===== src/rtl/mcu_multicycle.sv =====
// rtl/mcu_multicycle.sv - multi-cycle main control FSM for the MIPS core
package mcu_multicycle_pkg;
  typedef enum logic [2:0] {
    ALU_AND  = 3'd0,
    ALU_OR   = 3'd1,
    ALU_ADD  = 3'd2,
    ALU_ADDU = 3'd3,
    ALU_SUBU = 3'd4,
    ALU_SLT  = 3'd5
  } alu_op_t;
endpackage

module mcu_multicycle
  import mcu_multicycle_pkg::*;
#(
  parameter int CNT_W = 32
) (
  input  logic             clk,
  input  logic             reset,
  input  logic             addu,
  input  logic             subu,
  input  logic             ori,
  input  logic             lw,
  input  logic             sw,
  input  logic             beq,
  input  logic             lui,
  input  logic             addi,
  input  logic             addiu,
  input  logic             slt,
  input  logic             j,
  input  logic             jal,
  input  logic             jr,
  input  logic             zero,
  input  logic             mem_ready,
  output logic [2:0]       state,
  output logic             mem_req,
  output logic             mem_we,
  output logic             IorD,
  output logic             IRWr,
  output logic             PCWr,
  output logic [1:0]       PcSrc,
  output logic             RegWrite,
  output logic [1:0]       RegDst,
  output logic [1:0]       MemtoReg,
  output logic             ALUsrc,
  output alu_op_t          ALUctr,
  output logic [1:0]       ExtOp,
  output logic             instr_done,
  output logic             illegal,
  output logic [CNT_W-1:0] instr_cnt
);

  typedef enum logic [2:0] {
    S_FETCH  = 3'd0,
    S_DECODE = 3'd1,
    S_EXEC   = 3'd2,
    S_MEM    = 3'd3,
    S_WB     = 3'd4
  } state_t;

  state_t cur, nxt;

  logic any_flag;
  logic jump_any;
  logic sel_j, sel_jal, sel_jr, sel_beq, sel_lw, sel_sw;

  // Priority when several decode flags are set: j, jal, jr, beq, lw, sw, rest.
  assign any_flag = addu | subu | ori | lw | sw | beq | lui | addi | addiu | slt | j | jal | jr;
  assign jump_any = j | jal | jr;
  assign sel_j    = j;
  assign sel_jal  = jal & ~j;
  assign sel_jr   = jr & ~j & ~jal;
  assign sel_beq  = beq & ~jump_any;
  assign sel_lw   = lw & ~jump_any & ~beq;
  assign sel_sw   = sw & ~jump_any & ~beq & ~lw;

  assign state = cur;

  always_ff @(posedge clk) begin
    if (reset) begin
      cur <= S_FETCH;
    end else begin
      cur <= nxt;
    end
  end

  always_ff @(posedge clk) begin
    if (reset) begin
      instr_cnt <= '0;
    end else if (instr_done) begin
      instr_cnt <= instr_cnt + CNT_W'(1);
    end
  end

  always_comb begin
    ALUsrc = ori | lw | sw | addi | addiu | lui;
    if (ori) begin
      ExtOp = 2'd0;
    end else if (lui) begin
      ExtOp = 2'd1;
    end else begin
      ExtOp = 2'd2;
    end
    if (ori) begin
      ALUctr = ALU_OR;
    end else if (lw | sw | addi) begin
      ALUctr = ALU_ADD;
    end else if (slt) begin
      ALUctr = ALU_SLT;
    end else if (addu | addiu) begin
      ALUctr = ALU_ADDU;
    end else if (subu | beq) begin
      ALUctr = ALU_SUBU;
    end else begin
      ALUctr = ALU_AND;
    end
  end

  always_comb begin
    nxt        = cur;
    mem_req    = 1'b0;
    mem_we     = 1'b0;
    IorD       = 1'b0;
    IRWr       = 1'b0;
    PCWr       = 1'b0;
    PcSrc      = 2'd0;
    RegWrite   = 1'b0;
    RegDst     = 2'd0;
    MemtoReg   = 2'd0;
    instr_done = 1'b0;
    illegal    = 1'b0;

    case (cur)
      S_FETCH: begin
        mem_req = 1'b1;
        if (mem_ready) begin
          IRWr = 1'b1;
          PCWr = 1'b1;
          nxt  = S_DECODE;
        end
      end
      S_DECODE: begin
        if (sel_j | sel_jal) begin
          PCWr       = 1'b1;
          PcSrc      = 2'd2;
          instr_done = 1'b1;
          nxt        = S_FETCH;
          if (sel_jal) begin
            RegWrite = 1'b1;
            RegDst   = 2'd2;
            MemtoReg = 2'd2;
          end
        end else if (sel_jr) begin
          PCWr       = 1'b1;
          PcSrc      = 2'd3;
          instr_done = 1'b1;
          nxt        = S_FETCH;
        end else if (!any_flag) begin
          illegal = 1'b1;
          nxt     = S_FETCH;
        end else begin
          nxt = S_EXEC;
        end
      end
      S_EXEC: begin
        if (sel_beq) begin
          PcSrc      = 2'd1;
          PCWr       = zero;
          instr_done = 1'b1;
          nxt        = S_FETCH;
        end else if (sel_lw | sel_sw) begin
          nxt = S_MEM;
        end else begin
          nxt = S_WB;
        end
      end
      S_MEM: begin
        // mem_we is held for the whole wait so the store is issued exactly once.
        mem_req = 1'b1;
        IorD    = 1'b1;
        mem_we  = sel_sw;
        if (mem_ready) begin
          if (sel_sw) begin
            instr_done = 1'b1;
            nxt        = S_FETCH;
          end else begin
            nxt = S_WB;
          end
        end
      end
      S_WB: begin
        RegWrite   = 1'b1;
        RegDst     = (addu | subu | slt) ? 2'd1 : 2'd0;
        if (lw) begin
          MemtoReg = 2'd1;
        end else if (lui) begin
          MemtoReg = 2'd3;
        end
        instr_done = 1'b1;
        nxt        = S_FETCH;
      end
      default: begin
        nxt = S_FETCH;
      end
    endcase

    if (reset) begin
      mem_req    = 1'b0;
      mem_we     = 1'b0;
      IRWr       = 1'b0;
      PCWr       = 1'b0;
      RegWrite   = 1'b0;
      instr_done = 1'b0;
      illegal    = 1'b0;
    end
  end

endmodule


===== config.mk =====
export PLATFORM = asap7
export DESIGN_NAME = mcu_multicycle
export DESIGN_NICKNAME = d
export VERILOG_FILES = /design/src/rtl/mcu_multicycle.sv
export SDC_FILE = /design/constraint.sdc
export NUM_CORES = 1
export LEC_CHECK = 0
export ABC_AREA = 1
export BUFFER_PORTS_ARGS = -buffer_cell BUFx2_ASAP7_75t_R
export CAP_MARGIN = 10
export CORE_ASPECT_RATIO = 2
export CORE_UTILIZATION = 50
export CORNER = TC
export DETAILED_ROUTE_END_ITERATION = 7
export PLACE_DENSITY = 0.79
export SYNTH_ARGS = -nofsm -noshare
export SYNTH_HDL_FRONTEND = slang
export SYNTH_SLANG_ARGS = --single-unit

===== constraint.sdc =====
# times in ps, capacitances in fF
create_clock -name clk -period 440 [get_ports clk]
set_input_delay 66 -clock clk [delete_from_list [all_inputs] [get_ports clk]]
set_output_delay 66 -clock clk [all_outputs]
set_load 2 [all_outputs]

==> results list, run 1 <==
- In this run the cell area of the synthesized design comes to approximately 42 sq um.
* Count of cell types in the netlist: 33
- For the pin with the worst max-slew slack, the measured transition is 107 ps.
- The initialized floorplan defines between 40 and 50 standard-cell rows.
* Cell count after synthesis: between 300 and 400
* Commonest cells after routing, fill and taps aside: NOR2x1, BUFx2, NAND2x1
- The synthesized netlist devotes 20.4% of its cell area to compound gates.
* Worst hold start: mem_ready
- Source-to-sink clock delay at the later pin of the worst-skew pair: roughly 56 ps
- Slew margin rel.: approximately 67%
- Of the total synthesized cell area, the portion taken by AND, OR, NAND and NOR gates is between 40% and 50%.
- Synth Area per Inst: 0.112 sq um
- Buffers placed on the I/O ports in this run total 71.
- TritonCTS clock tree: done
- Worst vdd rail ir drop: 1620 uV
* Launch point of the worst reg-to-reg path: state[1]
- STA classifies the critical path startpoint as a flop.
- During I/O placement, the number of pins put on the boundary was roughly 70.
* Final Hold Vio Count: 0
- Die boundary width: 8.51 um
- After clock tree synthesis, the clock-pin slew on the worst setup and hold paths is 22 ps.
* Clock Root Buffer: BUFx4
- Max-cap violations: 0
* Final Max Tran Viols: 0
- The number of global-route vias before repair was around 3400.
- Final worst-path cycle share: approximately nine tenths
- The synthesized netlist devotes approximately 1.5% of its cell area to XOR and XNOR gates.
- The number of nets handed over by synthesis was 395.
* Setup repair after global routing missed its margin: false
- Setup TNS after final layout: 0 ps
- Timing startpoint of the critical path: state[1]
- The H-tree generated during clock tree synthesis spans 2 levels.
- Run status: finished, final reports clean
- Clock buffer count from CTS: 5
- The analysis attributes to cell leakage a power of roughly 0.043 uW.
- Setup slack closes at 48.1 ps.
* Std-Cell Core Area: around 82 sq um
* Crit. End Element: output port
* Gr busiest metal: M3
- Once the clock tree was built, the setup fixing pass inserted 0 buffers.
- By area, the combinational part of the netlist is dominated by simple AND/OR/NAND/NOR gates.
* Minimum clock period after layout: between 300 and 400 ps
- After detailed routing, the average wire length per cell comes to about 1.7 um.
- Resized cells post-CTS: 0
- The tree built by TritonCTS fans out to 35 sinks.
- Clock Path Buffers: 2
* Count of antenna diodes in the layout: 0
- Initial DRC count: 31
* Largest net degree at the start of global routing: 26
- Across all hold checks on the routed design, the worst slack comes to 60.0 ps.
- The first TritonRoute pass finished after 4 iterations.
* Clock tree skew after final layout: around 3.6 ps
- Number of buffers inserted by hold repair at cts: 0
- The worst hold path belongs to the class in2reg.
- Of all nets on the critical path, the largest fanout is 19.
- Fill count: 490
- The detail route stage leaves a number of antenna-violating nets equal to 0.
- In the final layout, the share of cells above drive strength 1 is between 20% and 30%.
- Global routing usage on M3: roughly 23%
- Area growth from synthesis to final layout: 18.6%
- In the final layout, flip-flops and latches occupy about 10 sq um.
* Fmax: about 2600 MHz
- The die covers between 100 and 150 sq um.
- Number of nets in the layout: ~470
- Pwr dens: between 3000 and 4000 mW/mm^2
- Routed vias: 3237
* Total setup violations reported at the end of the flow: 0
- Remaining design rule violation count: 0
* Sequential fraction of the synthesis area: about a quarter
* Post-synthesis register bit count: 35
- Data arrival at the endpoint of the critical path: roughly 330 ps
* GRT M4 Usage: under 10%
- Starting density of the core: about half
- Multi-input combinational cell area: about 28 sq um
* Vertical die dimension: between 15 and 20 um
- Global placer's final weighted congestion: around 0.58
- Detailed-route wire length: between 900 and 1000 um
- The synthesized netlist devotes 0% of its cell area to adder and majority cells.
- Post-place setup slack: just over 90 ps
* Total overflow reported by the global router: 0
- Total GRT Usage: around a tenth
* M2 track utilization from global routing: between 10% and 20%
- The critical path in this run is classified as reg2out.
- The HPWL after detailed placement is approximately 750 um.
- For this run, the number of Yosys warnings is 1.
- Dividing the detail-routed via count by the number of cells gives a little under 6.
- At the worst endpoint, the required time is roughly 370 ps.
- The first global-routing pass estimated around 1500 um of wire.
## area by class of cell
type	count	share of cell area, %
Clock buffer	8	1.63
Inverter	56	5.31
Multi-Input combinational cell	278	56.6
Sequential cell	35	20.3
Tap cell	94	5.46
Timing Repair Buffer	73	10.7
## power by group
part / switching (uW) / internal (uW)
Combinational: 16.9 / 9.78
Sequential: 0.693 / 94.3
Clock: 32.7 / 31.1
## metrics by stage
step | instances | total power, uW | instance area (sq um) | util, %
after floorplan | 378 | 118 | 42.3 | -
after global placement | 536 | 126 | 49.4 | 60.1
after detailed placement | 536 | 126 | 49.4 | 60.1
after CTS | 544 | 186 | 50.2 | 61.1
after global routing | 544 | 190 | 50.2 | 61.1
final | 544 | 185 | 50.2 | 61.1
## cells by family after synthesis
logic type      count (synthesis)
flops                          35
buf+inv                        65
simple gates                  199
xor+xnor                        4
compound gates                 75
## path summary, 6_finish.rpt
path / slack (ps) / cells past startpoint / to
max: 48 / 7 / instr_done
min: 60 / 3 / state[0]
max reg2reg: 96 / 9 / instr_cnt[26]
min reg2reg: 68 / 1 / instr_cnt[3]
## critical path: stages (launching register included)
cell	delay (ps)
DFFHQNx1	73
INVx4	18
AND3x1	54
INVx5	16
NOR3x2	18
OAI21x1	22
INVx6	29
BUFx2	31
## registers in the layout (all words and copies together) (netlist names)
| signal | cells |
|---|---|
| state | 3 |
| instr_cnt | 32 |
## metal layers
metal  vias up  wire length, um
M7           -                0
M6           0                0
M5           0               40
M4          40               73
M3         143              529
M2        1713              260
M1        1341                -
## synthesized netlist by cell type, drive strengths merged
cell    count  area share (%)
AO21       13             2.7
INV        56             6.3
OR3         5             1.0
BUF         9             2.4
NAND2      63              13
XOR2        4             1.5
AND2       18             3.7
AND5        1            0.28
AND4        2            0.48
AOI211      2            0.83
AND3       17             3.5
OAI21      14             3.9
NOR3       10             4.1
AOI22       3             1.0
AOI21      27             7.4
AO22        1            0.31
NAND3       8             3.0
AO31        2             1.1
OR4         1            0.24
OA21       13             3.1
DFFHQN     35              24
NOR2       74              16
Power figures use the tool's default switching activity.
==> run 2, diff against run 1 <==
--- a/config.mk
+++ b/config.mk
@@ -9,10 +9,12 @@
 export BUFFER_PORTS_ARGS = -buffer_cell BUFx2_ASAP7_75t_R
 export CAP_MARGIN = 10
 export CORE_ASPECT_RATIO = 2
+export CORE_MARGIN = 1.5
 export CORE_UTILIZATION = 50
 export CORNER = TC
 export DETAILED_ROUTE_END_ITERATION = 7
 export PLACE_DENSITY = 0.79
+export RECOVER_POWER = 50
 export SYNTH_ARGS = -nofsm -noshare
 export SYNTH_HDL_FRONTEND = slang
 export SYNTH_SLANG_ARGS = --single-unit
==> constraint.sdc (replaced) <==
# times in ps, capacitances in fF
create_clock -name clk -period 440 [get_ports clk]
set_input_delay 22 -clock clk [delete_from_list [all_inputs] [get_ports clk]]
set_output_delay 22 -clock clk [all_outputs]
set_load 2 [all_outputs]
==> run 2 against run 1 <==
Die area is 19% higher. Via count grew 0.56%. Flip-flop and latch count unchanged. Largest power group unchanged. Highest routed layer unchanged.
==> results list, run 2 (same netlist as run 1, synthesis figures left out) <==
- Remaining design rule violation count: 0
- M2 Routed Length: between 200 and 300 um
* Initial DRC count: 33
- Path category of the worst min-delay check: in2reg
- Setup repair after global routing left no endpoint under its margin.
- Worst vdd rail ir drop: about 1100 uV
- Routed vias: roughly 3300
- Together, buffers and inverters on the worst path number 2.
- At the placement stage, the worst setup path has a slack of 101 ps.
- Path depth of the worst reg2reg path: 9
- Setup slack on the critical path of the routed design comes to around 41 ps.
- The run finished with clean final reports.
- For this run, the total global-route usage over all layers was measured as just under 8%.
- Resized cells post-CTS: 0
- Number of placed cells counting well taps: roughly 540
* Setup TNS after final layout: 0 ps
- From left edge to right edge, the die measures between 9 and 10 um.
- Cell-internal power: ~140 uW
- Proportion of power drawn by flip-flops and latches: 51.1%
* I/O pin total: 72
- Number of H-tree branching levels: 2
* Number of flip-flops in the largest register: 32
- The number of global-route vias before repair came to 3325.
* Routed wire length per instance: 1.75 um
- Crit. End Element: output port
- Routability-driven placement finished with a final weighted congestion of 0.590.
- Data arrival at the endpoint of the critical path: around 380 ps
- For this design the total switching power over the nets is just over 50 uW.
- First-pass iteration count of the detailed router: 4
* Starting density of the core: 51.5%
- Top register by number of flip-flops: instr_cnt
- In the routed layout, each cell is associated on average with a via count of approximately 6.0.
* Placed Instance Area: approximately 49 sq um
- Data on the critical path is required at its endpoint by ~420 ps.
- Port buffering added 71 buffers.
* Source-to-sink clock delay at the later pin of the worst-skew pair: 56 ps
* Area growth from synthesis to final layout: 18.7%
* Commonest cells after routing, fill and taps aside: NOR2x1, BUFx2, NAND2x1
* Total power of the final layout: ~190 uW
- Count of clock tree sinks: 35
* Crit-path slowest cell: DFFHQNx1
- Kind of critical path: reg2out
- Setup violations remaining at the end of the flow were counted as 0.
- At the pin with the least slew margin, the transition time is approximately 140 ps.
* Post CTS Setup Buffer Count: 0
- Summed over all layers, the global routing overflow is 0.
* Fin area: about 50 sq um
* Routed wire length on M4: approximately 90 um
- Post-layout instance count excluding filler cells: roughly 540
- Post-route antenna net violation count: 0
- Std-Cell Core Area: between 80 and 90 sq um
- The first global-routing pass estimated between 1500 and 2000 um of wire.
* Largest stage delay on the critical path: between 70 and 80 ps
- Standard-cell rows: 47
- Hold repair after CTS inserted 0 buffers.
- Counting buffers and inverters, the worst setup path is 7 cells deep.
- Maximum fanout along the worst path: 19
- For the finished layout, the period the worst path requires is 399 ps.
- Pwr dens: around 3700 mW/mm^2
* Most frequent cell on the critical path: NAND2x1
- Across the run, the number of max-cap violations was 0.
- Clock tree skew after final layout: about 3.4 ps
* Gate power share: between 10% and 20%
- The count of final max-slew check failures came to 0.
- Counting the fill cells in the layout gives 508.
- Of the total power, the clock network draws between 30% and 40%.
- Clock-pin slew was measured on the worst setup and hold paths at 23 ps.
- Cell-by-cell listing of the critical path: NAND2x1, NOR2x1, NAND2x1, NAND2x1, OAI21x1, INVx6, BUFx2
- Kind of cell adding the most delay to the critical path: simple AND/OR/NAND/NOR gates
- Detailed-route wire length: 950 um
- Summed over all cells, the static leakage comes to 0.0428 uW.
* Vertical die dimension: ~16 um
- The post-route netlist has 28.2% of its cells at a drive strength greater than 1.
- Measured against its own limit, the worst slew margin works out to between 50% and 60%.
- HPWL Detailed: between 700 and 800 um
* Sw Ratio: a little over a quarter
- Final worst-path cycle share: about 91%
* TritonCTS clock tree: done
* Count of antenna diodes in the layout: 0
- Clock Root Buffer: BUFx4
* Clock buffer count from CTS: 5
- Startpoint Class: flop
- Number of nets in the layout: around 470
- Clock Path Buffers: 2
- Final Hold Vio Count: 0
- Worst Hold Path Cells: 3
- Die Outline Area: around 150 sq um
- Entering global routing, the biggest net connects 26 pins.
- Static timing analysis puts the maximum clock frequency at around 2500 MHz.
- The routed design uses around 550 um of M3 wire.
[run 2: changes by cell type in the layout (fill, tap and decap cells not counted)]
cell / change
BUFx3: -1
BUFx6f: +1
INVx1: +1
INVx3: -1
[run 2: worst register-to-register path: stages, from the launching register on]
cell,delay (ps)
DFFHQNx1,71
NAND2x1,33
NOR2x1,24
NAND2x1,24
NAND2x1,17
OAI21x1,68
BUFx6f,48
NOR2x1,26
NAND2x1,19
OAI21x1,14
[run 2: layer usage]
metal,up-vias,global-route usage (%),part of all wire [%]
M1,1341,-,-
M2,1704,11.6,28
M3,169,19.0,58
M4,41,3.26,9.5
M5,0,3.12,4.2
M6,0,0,0
M7,-,0,0
[run 2: power by group through the flow]
stage / Clock [uW] / Combinational (uW) / Sequential, uW
finish: 63.8 / 26.8 / 94.9
global route: 67.3 / 28.0 / 94.9
CTS: 64.5 / 27.0 / 95.0
detailed placement: 0 / 26.9 / 99.0
global placement: 0 / 26.8 / 99.0
floorplan: 0 / 19.1 / 98.9
[run 2: final cells by class]
| class | instances | area [sq um] | area share [%] |
|---|---|---|---|
| multi-input combinational | 278 | 28.4 | 56.6 |
| clock buffer | 8 | 0.816 | 1.63 |
| timing repair buffer | 73 | 5.41 | 10.8 |
| tap | 94 | 2.74 | 5.46 |
| inverter | 56 | 2.64 | 5.25 |
| sequential | 35 | 10.2 | 20.3 |
[run 2: through the flow]
step                util [%]  hold slack, ps
floorplan                  -            50.7
global placement        60.1            66.5
detailed placement      60.1            66.8
CTS                     61.1            14.8
global route            61.1            14.6
finish                  61.1            14.9
[run 2: final timing paths]
path	from	endpoint	slack, ps
worst max-delay path	state[2]	instr_done	41
worst min-delay path	mem_ready	state[0]	15
worst max register to register	state[2]	instr_cnt[11]	94
worst min register to register	instr_cnt[3]	instr_cnt[3]	67
